[src/rtl/mem_arb_pkg.sv]
// mem_arb_pkg: shared types and helpers for the memory arbiter slice.
//   clog2_min1  : ceil(log2(n)) but never below 1, for ID/pointer widths
//   req_bits_t  : request payload at the default AW/DW widths
//   DEF_*       : default parameter values used by the interface and top
package mem_arb_pkg;

  localparam int DEF_N_REQ           = 2;
  localparam int DEF_AW              = 32;
  localparam int DEF_DW              = 32;
  localparam int DEF_BW              = DEF_DW / 8;
  localparam int DEF_MAX_OUTSTANDING = 4;

  function automatic int clog2_min1(input int n);
    return (n <= 2) ? 1 : $clog2(n);
  endfunction

  typedef struct packed {
    logic [DEF_AW-1:0] addr;
    logic [DEF_DW-1:0] data;
    logic [DEF_BW-1:0] be;
    logic              is_write;
  } req_bits_t;

endpackage

[src/rtl/mem_arbiter_if.sv]
// mem_arbiter_if: requester-side and target-side memory req/rsp bundle.
//   Requester side : io_req_* (valid/ready, packed per-requester bits),
//                    io_rsp_valid (one-hot), io_rsp_bits_dataResponse
//   Target side    : io_mem_req_* (valid/ready + bits), io_mem_rsp_*
// Modports:
//   slave  - the arbiter's view (accepts requester traffic, drives target)
//   master - the environment's view (requesters + memory target)
interface mem_arbiter_if
  import mem_arb_pkg::*;
#(
  parameter int N_REQ = DEF_N_REQ,
  parameter int AW    = DEF_AW,
  parameter int DW    = DEF_DW
);
  localparam int BW = DW / 8;

  logic [N_REQ-1:0]    io_req_valid;
  logic [N_REQ-1:0]    io_req_ready;
  logic [N_REQ*AW-1:0] io_req_bits_addrRequest;
  logic [N_REQ*DW-1:0] io_req_bits_dataRequest;
  logic [N_REQ*BW-1:0] io_req_bits_activeByteLane;
  logic [N_REQ-1:0]    io_req_bits_isWrite;
  logic [N_REQ-1:0]    io_rsp_valid;
  logic [DW-1:0]       io_rsp_bits_dataResponse;

  logic                io_mem_req_valid;
  logic                io_mem_req_ready;
  logic [AW-1:0]       io_mem_req_bits_addrRequest;
  logic [DW-1:0]       io_mem_req_bits_dataRequest;
  logic [BW-1:0]       io_mem_req_bits_activeByteLane;
  logic                io_mem_req_bits_isWrite;
  logic                io_mem_rsp_valid;
  logic [DW-1:0]       io_mem_rsp_bits_dataResponse;

  modport slave (
    input  io_req_valid, io_req_bits_addrRequest, io_req_bits_dataRequest,
           io_req_bits_activeByteLane, io_req_bits_isWrite,
           io_mem_req_ready, io_mem_rsp_valid, io_mem_rsp_bits_dataResponse,
    output io_req_ready, io_rsp_valid, io_rsp_bits_dataResponse,
           io_mem_req_valid, io_mem_req_bits_addrRequest,
           io_mem_req_bits_dataRequest, io_mem_req_bits_activeByteLane,
           io_mem_req_bits_isWrite
  );

  modport master (
    output io_req_valid, io_req_bits_addrRequest, io_req_bits_dataRequest,
           io_req_bits_activeByteLane, io_req_bits_isWrite,
           io_mem_req_ready, io_mem_rsp_valid, io_mem_rsp_bits_dataResponse,
    input  io_req_ready, io_rsp_valid, io_rsp_bits_dataResponse,
           io_mem_req_valid, io_mem_req_bits_addrRequest,
           io_mem_req_bits_dataRequest, io_mem_req_bits_activeByteLane,
           io_mem_req_bits_isWrite
  );

endinterface

[src/rtl/mem_arb_id_fifo.sv]
// mem_arb_id_fifo: small synchronous FIFO of requester IDs.
//   clock, reset : clock, synchronous active-high reset (flushes)
//   push, din    : enqueue din (ignored when full unless popping)
//   pop          : dequeue head (ignored when empty)
//   head         : current head entry
//   full, empty  : occupancy flags
// Push and pop in the same cycle both take effect at any occupancy,
// including full, leaving the count unchanged.
module mem_arb_id_fifo #(
  parameter int DEPTH = 4,
  parameter int W     = 1
) (
  input  logic         clock,
  input  logic         reset,
  input  logic         push,
  input  logic [W-1:0] din,
  input  logic         pop,
  output logic [W-1:0] head,
  output logic         full,
  output logic         empty
);
  localparam int PW = (DEPTH > 1) ? $clog2(DEPTH) : 1;
  localparam int CW = $clog2(DEPTH) + 1;

  logic [W-1:0]  mem [DEPTH];
  logic [PW-1:0] wr_ptr, rd_ptr;
  logic [CW-1:0] cnt;
  logic          push_eff, pop_eff;

  function automatic logic [PW-1:0] nxt(input logic [PW-1:0] p);
    return (p == PW'(DEPTH - 1)) ? '0 : p + PW'(1);
  endfunction

  assign full     = (cnt == CW'(DEPTH));
  assign empty    = (cnt == '0);
  assign pop_eff  = pop && !empty;
  assign push_eff = push && (!full || pop_eff);
  assign head     = mem[rd_ptr];

  always_ff @(posedge clock) begin
    if (push_eff) mem[wr_ptr] <= din;
  end

  always_ff @(posedge clock) begin
    if (reset) begin
      wr_ptr <= '0;
      rd_ptr <= '0;
      cnt    <= '0;
    end else begin
      if (push_eff) wr_ptr <= nxt(wr_ptr);
      if (pop_eff)  rd_ptr <= nxt(rd_ptr);
      unique case ({push_eff, pop_eff})
        2'b10:   cnt <= cnt + CW'(1);
        2'b01:   cnt <= cnt - CW'(1);
        default: cnt <= cnt;
      endcase
    end
  end

endmodule

[src/rtl/mem_arbiter.sv]
// mem_arbiter: N_REQ-requester to single-target memory arbiter.
//   clock, reset : clock, synchronous active-high reset
//   bus (slave)  : requester req/rsp and target req/rsp signals
// Grant is combinational: round-robin from ptr (or fixed priority, lowest
// index first, when MEM_ARB_FIXED_PRIO_EN is defined). A request the target
// stalls locks the grant so target-side valid/bits hold until accepted.
// Each accepted request's requester ID goes into an in-order FIFO; each
// target response pops the head and is routed one-hot to that requester.
module mem_arbiter
  import mem_arb_pkg::*;
#(
  parameter int N_REQ           = DEF_N_REQ,
  parameter int AW              = DEF_AW,
  parameter int DW              = DEF_DW,
  parameter int MAX_OUTSTANDING = DEF_MAX_OUTSTANDING
) (
  input  logic          clock,
  input  logic          reset,
  mem_arbiter_if.slave  bus
);
  localparam int BW = DW / 8;
  localparam int IW = clog2_min1(N_REQ);

  typedef struct packed {
    logic [AW-1:0] addr;
    logic [DW-1:0] data;
    logic [BW-1:0] be;
    logic          is_write;
  } lane_bits_t;

  lane_bits_t [N_REQ-1:0] lane;

  for (genvar gi = 0; gi < N_REQ; gi++) begin : g_lane
    assign lane[gi].addr     = bus.io_req_bits_addrRequest[gi*AW +: AW];
    assign lane[gi].data     = bus.io_req_bits_dataRequest[gi*DW +: DW];
    assign lane[gi].be       = bus.io_req_bits_activeByteLane[gi*BW +: BW];
    assign lane[gi].is_write = bus.io_req_bits_isWrite[gi];
  end

  logic             lock;
  logic [IW-1:0]    lock_id;
  logic [IW-1:0]    gnt;
  logic             gnt_vld;
  logic             can_issue;
  logic             mem_valid;
  logic             mem_hs;
  logic [N_REQ-1:0] req_ready;
  logic [N_REQ-1:0] rsp_vld;

  logic             fifo_full, fifo_empty, fifo_pop;
  logic [IW-1:0]    fifo_head;

`ifndef MEM_ARB_FIXED_PRIO_EN
  logic [IW-1:0]    ptr;
  int               scan_idx;
`endif

  // A pop frees a slot in the same cycle, so a full FIFO can still accept.
  assign fifo_pop  = bus.io_mem_rsp_valid && !fifo_empty;
  assign can_issue = !fifo_full || fifo_pop;

  always_comb begin
    gnt     = '0;
    gnt_vld = 1'b0;
`ifndef MEM_ARB_FIXED_PRIO_EN
    scan_idx = 0;
`endif
    if (lock) begin
      gnt     = lock_id;
      gnt_vld = bus.io_req_valid[lock_id];
    end else begin
      for (int k = 0; k < N_REQ; k++) begin
`ifdef MEM_ARB_FIXED_PRIO_EN
        if (!gnt_vld && bus.io_req_valid[k]) begin
          gnt     = k[IW-1:0];
          gnt_vld = 1'b1;
        end
`else
        scan_idx = int'(ptr) + k;
        if (scan_idx >= N_REQ) scan_idx = scan_idx - N_REQ;
        if (!gnt_vld && bus.io_req_valid[scan_idx]) begin
          gnt     = scan_idx[IW-1:0];
          gnt_vld = 1'b1;
        end
`endif
      end
    end
  end

  assign mem_valid = !reset && gnt_vld && can_issue;
  assign mem_hs    = mem_valid && bus.io_mem_req_ready;

  always_comb begin
    req_ready = '0;
    if (mem_valid) req_ready[gnt] = bus.io_mem_req_ready;
  end

  always_comb begin
    rsp_vld = '0;
    if (!reset && fifo_pop) rsp_vld[fifo_head] = 1'b1;
  end

  assign bus.io_req_ready                   = req_ready;
  assign bus.io_rsp_valid                   = rsp_vld;
  assign bus.io_rsp_bits_dataResponse       = bus.io_mem_rsp_bits_dataResponse;
  assign bus.io_mem_req_valid               = mem_valid;
  assign bus.io_mem_req_bits_addrRequest    = lane[gnt].addr;
  assign bus.io_mem_req_bits_dataRequest    = lane[gnt].data;
  assign bus.io_mem_req_bits_activeByteLane = lane[gnt].be;
  assign bus.io_mem_req_bits_isWrite        = lane[gnt].is_write;

  // Lock holds the grant across target stalls; cleared by the handshake.
  always_ff @(posedge clock) begin
    if (reset) begin
      lock    <= 1'b0;
      lock_id <= '0;
    end else if (mem_hs) begin
      lock    <= 1'b0;
    end else if (mem_valid) begin
      lock    <= 1'b1;
      lock_id <= gnt;
    end
  end

`ifndef MEM_ARB_FIXED_PRIO_EN
  always_ff @(posedge clock) begin
    if (reset)       ptr <= '0;
    else if (mem_hs) ptr <= (gnt == IW'(N_REQ - 1)) ? '0 : gnt + IW'(1);
  end
`endif

  mem_arb_id_fifo #(
    .DEPTH (MAX_OUTSTANDING),
    .W     (IW)
  ) u_id_fifo (
    .clock (clock),
    .reset (reset),
    .push  (mem_hs),
    .din   (gnt),
    .pop   (fifo_pop),
    .head  (fifo_head),
    .full  (fifo_full),
    .empty (fifo_empty)
  );

  // Protocol checks: locked requester must keep valid high, and the target
  // must never answer with nothing outstanding.
  always_ff @(posedge clock) begin
    if (!reset && lock)                 assert (bus.io_req_valid[lock_id]);
    if (!reset && bus.io_mem_rsp_valid) assert (!fifo_empty);
  end

endmodule

[src/flat_wrapper.sv]
// flat-port wrapper written by rule: the top's interface ports become plain ports
module mem_arbiter_flat import mem_arb_pkg::*;
#(
  parameter int N_REQ           = DEF_N_REQ,
  parameter int AW              = DEF_AW,
  parameter int DW              = DEF_DW,
  parameter int MAX_OUTSTANDING = DEF_MAX_OUTSTANDING
)
  (clock, reset, bus_io_req_valid, bus_io_req_bits_addrRequest, bus_io_req_bits_dataRequest, bus_io_req_bits_activeByteLane, bus_io_req_bits_isWrite, bus_io_mem_req_ready, bus_io_mem_rsp_valid, bus_io_mem_rsp_bits_dataResponse, bus_io_req_ready, bus_io_rsp_valid, bus_io_rsp_bits_dataResponse, bus_io_mem_req_valid, bus_io_mem_req_bits_addrRequest, bus_io_mem_req_bits_dataRequest, bus_io_mem_req_bits_activeByteLane, bus_io_mem_req_bits_isWrite);
  mem_arbiter_if #(.N_REQ(N_REQ), .AW(AW), .DW(DW)) bus_i ();
  input  logic clock;
  input  logic reset;
  input wire logic [$bits(bus_i.io_req_valid)-1:0] bus_io_req_valid;
  input wire logic [$bits(bus_i.io_req_bits_addrRequest)-1:0] bus_io_req_bits_addrRequest;
  input wire logic [$bits(bus_i.io_req_bits_dataRequest)-1:0] bus_io_req_bits_dataRequest;
  input wire logic [$bits(bus_i.io_req_bits_activeByteLane)-1:0] bus_io_req_bits_activeByteLane;
  input wire logic [$bits(bus_i.io_req_bits_isWrite)-1:0] bus_io_req_bits_isWrite;
  input wire logic [$bits(bus_i.io_mem_req_ready)-1:0] bus_io_mem_req_ready;
  input wire logic [$bits(bus_i.io_mem_rsp_valid)-1:0] bus_io_mem_rsp_valid;
  input wire logic [$bits(bus_i.io_mem_rsp_bits_dataResponse)-1:0] bus_io_mem_rsp_bits_dataResponse;
  output wire logic [$bits(bus_i.io_req_ready)-1:0] bus_io_req_ready;
  output wire logic [$bits(bus_i.io_rsp_valid)-1:0] bus_io_rsp_valid;
  output wire logic [$bits(bus_i.io_rsp_bits_dataResponse)-1:0] bus_io_rsp_bits_dataResponse;
  output wire logic [$bits(bus_i.io_mem_req_valid)-1:0] bus_io_mem_req_valid;
  output wire logic [$bits(bus_i.io_mem_req_bits_addrRequest)-1:0] bus_io_mem_req_bits_addrRequest;
  output wire logic [$bits(bus_i.io_mem_req_bits_dataRequest)-1:0] bus_io_mem_req_bits_dataRequest;
  output wire logic [$bits(bus_i.io_mem_req_bits_activeByteLane)-1:0] bus_io_mem_req_bits_activeByteLane;
  output wire logic [$bits(bus_i.io_mem_req_bits_isWrite)-1:0] bus_io_mem_req_bits_isWrite;
  assign bus_i.io_req_valid = bus_io_req_valid;
  assign bus_i.io_req_bits_addrRequest = bus_io_req_bits_addrRequest;
  assign bus_i.io_req_bits_dataRequest = bus_io_req_bits_dataRequest;
  assign bus_i.io_req_bits_activeByteLane = bus_io_req_bits_activeByteLane;
  assign bus_i.io_req_bits_isWrite = bus_io_req_bits_isWrite;
  assign bus_i.io_mem_req_ready = bus_io_mem_req_ready;
  assign bus_i.io_mem_rsp_valid = bus_io_mem_rsp_valid;
  assign bus_i.io_mem_rsp_bits_dataResponse = bus_io_mem_rsp_bits_dataResponse;
  assign bus_io_req_ready = bus_i.io_req_ready;
  assign bus_io_rsp_valid = bus_i.io_rsp_valid;
  assign bus_io_rsp_bits_dataResponse = bus_i.io_rsp_bits_dataResponse;
  assign bus_io_mem_req_valid = bus_i.io_mem_req_valid;
  assign bus_io_mem_req_bits_addrRequest = bus_i.io_mem_req_bits_addrRequest;
  assign bus_io_mem_req_bits_dataRequest = bus_i.io_mem_req_bits_dataRequest;
  assign bus_io_mem_req_bits_activeByteLane = bus_i.io_mem_req_bits_activeByteLane;
  assign bus_io_mem_req_bits_isWrite = bus_i.io_mem_req_bits_isWrite;
  mem_arbiter #(.N_REQ(N_REQ), .AW(AW), .DW(DW), .MAX_OUTSTANDING(MAX_OUTSTANDING)) u_core (.clock(clock), .reset(reset), .bus(bus_i));
endmodule
[config.mk]
export PLATFORM = ihp-sg13g2
export DESIGN_NAME = mem_arbiter_flat
export DESIGN_NICKNAME = d
export VERILOG_FILES = /design/src/rtl/mem_arb_pkg.sv /design/src/rtl/mem_arbiter_if.sv /design/src/rtl/mem_arb_id_fifo.sv /design/src/rtl/mem_arbiter.sv /design/src/flat_wrapper.sv
export SDC_FILE = /design/constraint.sdc
export NUM_CORES = 1
export LEC_CHECK = 0
export ABC_AREA = 1
export BUFFER_PORTS_ARGS = -buffer_cell sg13g2_buf_2
export CAP_MARGIN = 20
export CORE_ASPECT_RATIO = 1.75
export CORE_MARGIN = 18
export CORE_UTILIZATION = 36
export DETAILED_ROUTE_END_ITERATION = 8
export GPL_ROUTABILITY_DRIVEN = 0
export PLACE_DENSITY = 0.88
export SYNTH_ARGS = -nofsm -noshare
export SYNTH_HDL_FRONTEND = slang
export SYNTH_SLANG_ARGS = --single-unit
[constraint.sdc]
create_clock -name clock -period 1.6 [get_ports clock]
set_input_delay 0.32 -clock clock [delete_from_list [all_inputs] [get_ports clock]]
set_output_delay 0.32 -clock clock [all_outputs]
set_load 0.01 [all_outputs]
After elaboration in Yosys (flattened, before gate mapping)
Memory sizes are Yosys's and may differ from the RTL's. A register that Yosys moved wholly into a read port is not among the register bits.
Cells that the tools add are included.

operators by class
  bitwise operators = 2
  multiply operators = 0
  div/mod/pow operators = 0
  shifts and indexed selects = 0
  $lt $le $gt $ge = 9
  add/subtract/negate cells = 8
  muxes and demuxes = 35
  equality and inequality tests = 5
  reductions and logical operators = 20

operators by type and width
  operator               number
  $mux 69                2
  $mux 32                4
  $lt 32x3->1 const B    2
  $ge 32x3->1 const B    1
  $sub 32x3->32 const B  1
  $mux 1                 20
  $mux 2                 6
  $logic_and 1x1->1      10
  $eq 2x2->1 const B     3
  $lt 1x2->1 const B     3
  $pmux 3 s2             1
  $add 2x1->2 const B    2
  $logic_not 1->1        4
  $add 3x1->3 const B    1
  $eq 3x3->1 const B     1
  $logic_not 3->1        1
  $sub 1x2->3 const B    1
  $sub 3x1->3 const B    1
  $add 1x1->2 const B    1
  $and 2x2->2            1
  $demux 1 s1            2
  $eq 2x1->1 const B     1
  $ge 1x1->1 const B     2
  $ge 1x2->1 const B     1
  6 further kinds        7

word-level totals
  memories = 1
  flip-flop bits (word level) = 10
  RAM bits = 4
  bits of input ports = 176
  logic and storage cells = 86
  output and inout bits = 106
  latch bits = 0
  ROM bits = 0

memories
  name                  depth  bits a word  rd ports  clocked after memory_dff  write ports  RTL line               RTL
  u_core.u_id_fifo.mem  4      1            1         1                         1            mem_arb_id_fifo.sv:25  logic [W-1:0] mem [DEPTH];

Logic depth before layout (Yosys ltp)
Gate-level depths: netlist (run 1).

  depth after elaboration = 18
  mapped depth = 10
  gate-level depth less buffers = 9

By module
Synthesis (run 1) repeated with hierarchy kept, for this count alone.

second synthesis, totals
  cell total of the unflattened synthesis = 231
  area total of the unflattened synthesis = 3490.9 um2

by module, submodules not included
  module           instances  area each (um2)  seq. area each (um2)  cells each
  mem_arbiter      1          2293.4           147.0                 150
  mem_arb_id_fifo  1          1197.5           636.9                 81

Worst setup path before layout (run 1)
OpenSTA, ideal clock, no wires.

  path kind = input to output
  start point = in bus_io_req_valid[1]
  end point = out bus_io_mem_req_bits_activeByteLane[0]
  arrival = 0.963 ns
  required time = 1.280 ns
  stages on the path = 7
  path buffers = 2
  path slack = 0.317 ns
  path through = inv_1 nor2_1 o21ai_1 nand2_1 buf_1 buf_2 mux2_1

between the ends
  cells in the longest elaborated chain, start to end = 11
  elaborated cells on any way between the ends = 15
  classes of those cells = 13 x mux; 2 x reduce/logical

ends and longest elaborated chain
  element                                     RTL line            RTL
  start: declaration                          flat_wrapper.sv:13  input wire logic [$bits(bus_i.io_req_valid)-1:0] bus_io_req_valid;
  $mux 1 (not written as such) (3 in series)  mem_arbiter.sv:81   if (!gnt_vld && bus.io_req_valid[scan_idx]) begin
  $mux 1                                      mem_arbiter.sv:81
  $mux 1                                      mem_arbiter.sv:68   if (lock) begin
  $logic_not 1->1                             mem_arbiter.sv:81
  $logic_and 1x1->1                           mem_arbiter.sv:81
  $mux 1 *                                    mem_arbiter.sv:81
  $mux 1 *                                    mem_arbiter.sv:68
  $mux 69 * (2 in series)                     n/a
  end: declaration                            flat_wrapper.sv:27  output wire logic [$bits(bus_i.io_mem_req_bits_activeByteLane)-1:0] bus_io_mem_req_bits_activeByteLane;

Every way passes the cells marked *; elsewhere a longest branch is shown, timed or not. The select of a mux whose other input is x is not followed.

Worst setup path after layout (run 1)
  start point = reg u_core.lock
  end point = out bus_io_mem_req_bits_addrRequest[6]

between the ends
  cells in the longest elaborated chain, start to end = 3

ends and longest elaborated chain
  element                                      RTL line            RTL
  start: declaration                           mem_arbiter.sv:40   logic lock;
  start signal: assignment                     mem_arbiter.sv:115  lock <= 1'b0;
  start signal: assignment                     mem_arbiter.sv:118  lock <= 1'b0;
  start signal: assignment                     mem_arbiter.sv:120  lock <= 1'b1;
  $mux 1                                       mem_arbiter.sv:68
  $mux 69 (not written as such) (2 in series)  mem_arbiter.sv:107  assign bus.io_mem_req_bits_addrRequest = lane[gnt].addr;
  end: declaration                             flat_wrapper.sv:25  output wire logic [$bits(bus_i.io_mem_req_bits_addrRequest)-1:0] bus_io_mem_req_bits_addrRequest;

Every way passes these cells. The select of a mux whose other input is x is not followed.

==> metrics.md, run 1 <==
| Metric | Value |
|---|---|
| Share of layout cells above drive strength 1 | 0.541 |
| Fin cells | around 440 |
| CP top delay family | buffers and inverters |
| Global-route wire length before repair | around 18000 um |
| Hold buffers post-CTS | 0 |
| Critical path arrival | around 1200 ps |
| Period Utilization, post-route | 0.928 |
| Largest net degree at the start of global routing | 9 |
| FF+latch count, synth | 16 |
| Worst path max stage delay | around 220 ps |
| Relative slew slack | 0.892 |
| Fin nets | a little over 600 |
| Die footprint | 16900 sq um |
| Commonest non-fill, non-tap cells in the layout | buf_2 (221), mux2_1 (69), nand2_1 (25), dfrbpq_1 (16), tiehi (16) |
| DRT Pass-1 Iters | 4 |
| Post-synthesis cell area | just over 3000 sq um |
| Worst-Margin Slew | between 200 and 300 ps |
| Vias | between 2000 and 2500 |
| Area of the multi-input gates | between 1500 and 2000 sq um |
| Worst Path Required | around 1300 ps |
| Sinks on Clock Net | 16 |
| Final min period | ~1500 ps |
| Antenna diodes | 0 |
| Tap cell count | 0 |
| Initial antenna violation count | 0 |
| Final Max Slew Viols | 0 |
| Crit path kind | flip-flop to output pin |
| CTS buffer count | 5 |
| Most common cell after layout, fill and taps aside | buf_2 |
| Sequential area share after synthesis | 0.252 |
| Overall Power | between 1.5 and 2 mW |
| TritonCTS clock tree | done |
| Pwr Density | approximately 330 nW/um^2 |
| CP max stage cell | dfrbpq_1 |
| Longest Clk Path Bufs | 2 |
| Hold Path Class | flip-flop to flip-flop |
| Area grow syn2layout | 65.6% |
| Min Hold Slack | approximately 290 ps |
| Routed WL | 13100 um |
| Mapped Cells | 221 |
| Clk_skew | 6.46 ps |
| Avg Vias per Cell | between 5 and 6 |
| Remaining DRCs | 0 |
| Final Setup Violations | 0 |
| Die height | about 160 um |
| CP Capture Type | output pin |
| Vias in the first global route | about 2100 |
| Peak supply drop | roughly 2.5 mV |
| Routed wl Metal4 | between 300 and 400 um |
| Detailed Place HPWL | ~12000 um |
| Setup crit start kind | flip-flop |
| Buffers on Ports | approximately 220 |
| Top cell type's share of synthesized area | 0.403 |
| Clock-pin slew of the registers on the worst-case setup and hold paths | 30 ps |
| Max-fanout violation count | 0 |
| Starting DRT DRC Count | 124 |
| Metal2 WL | 6540 um |
| Synth area leader | mux2_1 |
| Post-synth cell types | 20 |
| Unrepaired setup endpoints after global routing | no |
| Ports | 282 |
| Setup TNS | 0 ps |
| Worst skew pair latency | roughly 190 ps |
| Final Core Density | 0.611 |
| Placed cells | around 430 |
| Detail Route Metal3 WL | a little over 6000 um |
| FP Rows | 32 |
| Syn. warnings | 1 |
| Status | completed |
| Fin. Hold Viols | 0 |
| Pleak | about 240 nW |
| CTS H-tree depth | 2 |
| Post-CTS Setup Bufs | 0 |
| Max frequency | 674 MHz |
| Critical path, cell by cell | nor2_1 -> o21ai_1 -> nand2_1 -> buf_4 -> buf_4 -> mux2_1 -> buf_2 |
| CP Max Fanout | 8 |
| Reg area | 784 sq um |
| CORE AREA | about 8400 sq um |
| Clock root buffer | buf_4 |
| Crit path top cell by count | buf_4 |
| Post-synthesis average cell area | approximately 14 sq um |
| GRT overflow | 0 |
| Max-cap viol count | 0 |
| Wirelength per Cell | about 30 um |
| Routed Antenna Nets | 0 |
| GRT Util Overall | 0.0986 |
| Worst Path Buf+Inv | 3 |
| Die width | approximately 110 um |
| # fillers | roughly 460 |
| Largest cells by area after synthesis | mux2_1 (40%), dfrbpq_1 (25%), buf_1 (7.9%) |
| Initial core utilization | 0.369 |
## power breakdown
group          total, mW  internal (mW)  switching, mW
Combinational      0.802          0.434          0.368
Clock              0.208          0.114         0.0934
Sequential         0.695          0.656         0.0395
Total               1.70           1.20          0.501
## worst paths after layout
path	depth (start not counted)	endpoint	slack (ps)	startpoint
min	2	u_core.u_id_fifo.mem[3]$_DFFE_PP_	290	u_core.u_id_fifo.mem[3]$_DFFE_PP_
max reg2reg	9	u_core.u_id_fifo.cnt[0]$_SDFFE_PP0P_	430	u_core.lock_id$_SDFFE_PP0P_
min reg2reg	2	u_core.u_id_fifo.mem[3]$_DFFE_PP_	290	u_core.u_id_fifo.mem[3]$_DFFE_PP_
max	7	bus_io_mem_req_bits_addrRequest[6]	120	u_core.lock$_SDFFE_PP0P_
## stage by stage
step	area [sq um]	setup slack [ps]
finish	5150	116
global route	5150	10.7
CTS	5110	49.3
detailed placement	5040	71.5
global placement	5040	88.9
floorplan	3220	317
## synth_stat cells
| cell | n |
|---|---|
| a21oi_1 | 8 |
| and3_1 | 1 |
| buf_1 | 34 |
| buf_2 | 7 |
| buf_4 | 1 |
| dfrbpq_1 | 16 |
| inv_1 | 13 |
| inv_2 | 2 |
| mux2_1 | 69 |
| nand2_1 | 25 |
| nand2b_1 | 1 |
| nand3_1 | 5 |
| nand4_1 | 1 |
| nor2_1 | 14 |
| nor2_2 | 1 |
| nor2b_1 | 2 |
| nor3_1 | 8 |
| o21ai_1 | 10 |
| tiehi | 1 |
| xnor2_1 | 2 |
## cell type report
class                           count  share of cell area
Clock buffer                        5              0.0141
Inverter                           15              0.0166
Multi-Input combinational cell    147               0.371
Sequential cell                    16               0.152
Tie cell                           16              0.0226
Timing Repair Buffer              237               0.424
## cells by family after synthesis
group	share of synthesized area
flip-flops	0.252
other	0.00234
buffers and inverters	0.132
XOR/XNOR	0.00934
AND/OR/NAND/NOR	0.149
multiplexers	0.403
AO/OA/AOI/OAI	0.0525
## tightest hold or removal path: stages, from the launching register on
cell,delay [ps]
dfrbpq_1,180
nand2_1,40
o21ai_1,40
## per-layer routing
layer / vias up / share of wire / track usage
Metal1: 1144 / - / -
Metal2: 984 / 0.50 / 0.248
Metal3: 58 / 0.47 / 0.153
Metal4: 0 / 0.027 / 0.00137
Metal5: - / 0 / 0
## what timing repair did
action	4_1_cts	5_1_grt
gates resized for setup	0	8
setup endpoints to repair	0	35
hold endpoints to repair	0	0
Power figures use the tool's default switching activity.
==> inputs of run 2 (changes only) <==
--- a/config.mk
+++ b/config.mk
@@ -5,7 +5,6 @@
 export SDC_FILE = /design/constraint.sdc
 export NUM_CORES = 1
 export LEC_CHECK = 0
-export ABC_AREA = 1
 export BUFFER_PORTS_ARGS = -buffer_cell sg13g2_buf_2
 export CAP_MARGIN = 20
 export CORE_ASPECT_RATIO = 1.75
@@ -13,7 +12,7 @@
 export CORE_UTILIZATION = 36
 export DETAILED_ROUTE_END_ITERATION = 8
 export GPL_ROUTABILITY_DRIVEN = 0
-export PLACE_DENSITY = 0.88
+export PLACE_DENSITY = 0.89
 export SYNTH_ARGS = -nofsm -noshare
 export SYNTH_HDL_FRONTEND = slang
 export SYNTH_SLANG_ARGS = --single-unit
==> metrics.md, run 2 <==
| Metric | Value |
|---|---|
| Clock root buffer | buf_4 |
| FP Rows | 32 |
| CTS H-tree depth | 2 |
| Status | completed |
| Design area | approximately 5100 sq um |
| GRT Util Overall | 0.101 |
| FF-to-FF End | u_core.u_id_fifo.mem[1]$_DFFE_PP_ |
| Largest net degree at the start of global routing | 9 |
| R2R depth | 6 |
| Die width | between 100 and 150 um |
| Placed cells | a little over 400 |
| Starting DRT DRC Count | about 160 |
| Worst path max stage delay | 190 ps |
| CP Capture Type | output pin |
| Critical path arrival | about 1200 ps |
| Mapped Cells | roughly 200 |
| Top cell type's share of synthesized area | 0.433 |
| Global-route wire length before repair | 17800 um |
| Vias in the first global route | 2140 |
| Crit path kind | primary input to output pin |
| Area grow syn2layout | 65.2% |
| Routed wl Metal4 | 1020 um |
| Xor/xnor share of the synthesized area | 0.0234 |
| Compound-gate portion of the synthesized area | 0.0532 |
| Initial antenna violation count | 0 |
| Tap cell count | 0 |
| Final Core Density | 0.609 |
| Fin cells | 415 |
| Detailed Place HPWL | roughly 12000 um |
| Hold Path Stages | 2 |
| Final Setup Violations | 0 |
| Longest Clk Path Bufs | 2 |
| Hold buffers post-CTS | 0 |
| Vias | 2178 |
| Peak supply drop | 3.39 mV |
| Syn. warnings | 1 |
| Post-synthesis cell area | 3100 sq um |
| Post-synth top cells | mux2_1 (74), buf_1 (38), dfrbpq_1 (16) |
| Commonest non-fill, non-tap cells in the layout | buf_2 (223), mux2_1 (74), dfrbpq_1 (16), tiehi (16), inv_1 (11) |
| Metal2 WL | around 7000 um |
| Fin nets | slightly below 600 |
| Largest cells by area after synthesis | mux2_1 (43%), dfrbpq_1 (25%), buf_1 (8.9%) |
| Largest family of logic cells by synthesized area | multiplexers |
| Reg-to-reg startpoint | u_core.u_id_fifo.cnt[1]$_SDFFE_PP0P_ |
| FF+latch count, synth | 16 |
| CP max stage cell | mux2_1 |
| Post-synthesis average cell area | roughly 15 sq um |
| Post-DP Area | between 5000 and 6000 sq um |
| Avg Vias per Cell | ~5.2 |
| Sinks on Clock Net | 16 |
| Pleak | 248 nW |
| Max frequency | ~650 MHz |
| Setup WS post-layout | between 60 and 70 ps |
| Buffers on Ports | 217 |
| Pre-CTS WS | -38.3 ps |
| Most common cell after layout, fill and taps aside | buf_2 |
| Count leader, synth | mux2_1 |
| Period Utilization, post-route | 0.960 |
| Final Max Slew Viols | 0 |
| Routed WL | 13000 um |
| DRT Pass-1 Iters | 4 |
| Mux cell area share after synthesis | 0.445 |
| Final min period | 1540 ps |
| Worst skew pair latency | ~180 ps |
| Critical path, cell by cell | buf_2 -> inv_1 -> o21ai_1 -> o21ai_1 -> buf_2 -> buf_4 -> buf_1 -> mux2_1 -> buf_2 |
| Worst-Margin Slew | 206 ps |
| GRT overflow | 0 |
| Sequential area share after synthesis | 0.253 |
| Max-cap viol count | 0 |
| Synth area leader | mux2_1 |
| CORE AREA | around 8400 sq um |
| Wirelength per Cell | 31.3 um |
| # fillers | approximately 440 |
| Ports | approximately 280 |
| Setup crit start kind | primary input |
| Relative slew slack | 0.918 |
| Setup TNS | 0 ps |
| Pwr Density | 291 nW/um^2 |
| Routed Antenna Nets | 0 |
| Antenna diodes | 0 |
| Detail Route Metal3 WL | 5140 um |
| Min Hold Slack | just over 300 ps |
| Share of layout cells above drive strength 1 | 0.564 |
| CP Max Fanout | 7 |
| CTS buffer count | 5 |
| Clock-pin slew of the registers on the worst-case setup and hold paths | approximately 40 ps |
| Crit path top cell by count | buf_2 |
| Hold Crit Start | u_core.ptr$_SDFFE_PP0P_ |
| Post-synthesis simple-gate area fraction | 0.0925 |
| Initial core utilization | 0.368 |
| Synth Flop Type | dfrbpq_1 |
| Die footprint | about 17000 sq um |
| Die height | between 150 and 200 um |
| Clk_skew | 2.61 ps |
| Flop2flop setup slack | approximately 370 ps |
| Remaining DRCs | 0 |
| Hold Path Class | flip-flop to flip-flop |
| TritonCTS clock tree | done |
| Unrepaired setup endpoints after global routing | yes |
| Hold EP | u_core.ptr$_SDFFE_PP0P_ |
| Max-fanout violation count | 0 |
| Worst Path Required | around 1300 ps |
| Overall Power | roughly 1.5 mW |
| Post-synth cell types | 23 |
| Fin. Hold Viols | 0 |
[run 2: cell count changes after synthesis, sizes merged, moves of 2 or more]
cell	change
nor2	-5
nor3	-4
a221oi	+2
a21oi	-3
mux2	+5
nand2b	+3
xnor2	+3
buf	+2
and2	+2
o21ai	-4
nand2	-20
inv	-4
a21o	+2
[run 2: layout make-up]
type                            instances  area, sq um  area share
Multi-Input combinational cell        130         1910       0.372
Clock buffer                            5         72.6      0.0142
Tie cell                               16          116      0.0227
Inverter                               11         59.9      0.0117
Timing Repair Buffer                  237         2190       0.427
Sequential cell                        16          784       0.153
[run 2: repair_timing]
item	in CTS	in global routing
pin swaps	1	0
setup buffers	1	0
resized for setup	0	3
setup endpoints to repair	37	23
[run 2: per-layer routing]
layer   GRT usage  up-vias  part of all wire
Metal5          0        -          0.000077
Metal3      0.134      106              0.40
Metal4     0.0218        2             0.079
Metal2      0.262      979              0.53
Metal1          -     1091                 -
[run 2: logic make-up after synthesis]
group | after synthesis
compound gates | 16
mux | 75
other cells | 1
simple gates | 34
buf+inv | 55
flops | 16
xor+xnor | 5
[run 2: worst max path at each step]
stage,startpoint,end,slack (ps)
2_1_floorplan,bus_io_req_valid[0],bus_io_mem_req_bits_activeByteLane[0],200
3_3_place_gp,bus_io_req_valid[0],bus_io_mem_req_bits_addrRequest[2],20
3_5_place_dp,bus_io_req_valid[0],bus_io_mem_req_bits_addrRequest[19],-40
4_1_cts,bus_io_req_valid[0],bus_io_mem_req_bits_addrRequest[31],20
5_1_grt,bus_io_req_valid[0],bus_io_mem_req_bits_addrRequest[13],-10
6_report,bus_io_req_valid[0],bus_io_mem_req_bits_dataRequest[12],60
[run 2: where the power goes]
part	switching [mW]	total (mW)	internal [mW]
logic	0.261	0.637	0.375
clock network	0.0917	0.206	0.114
registers	0.0248	0.647	0.623
[run 2: worst max-delay path: cells and delay by family]
| kind | cells | cell delay (ps) |
|---|---|---|
| mux | 1 | 190 |
| compound gates | 2 | 150 |
| buf+inv | 6 | 560 |
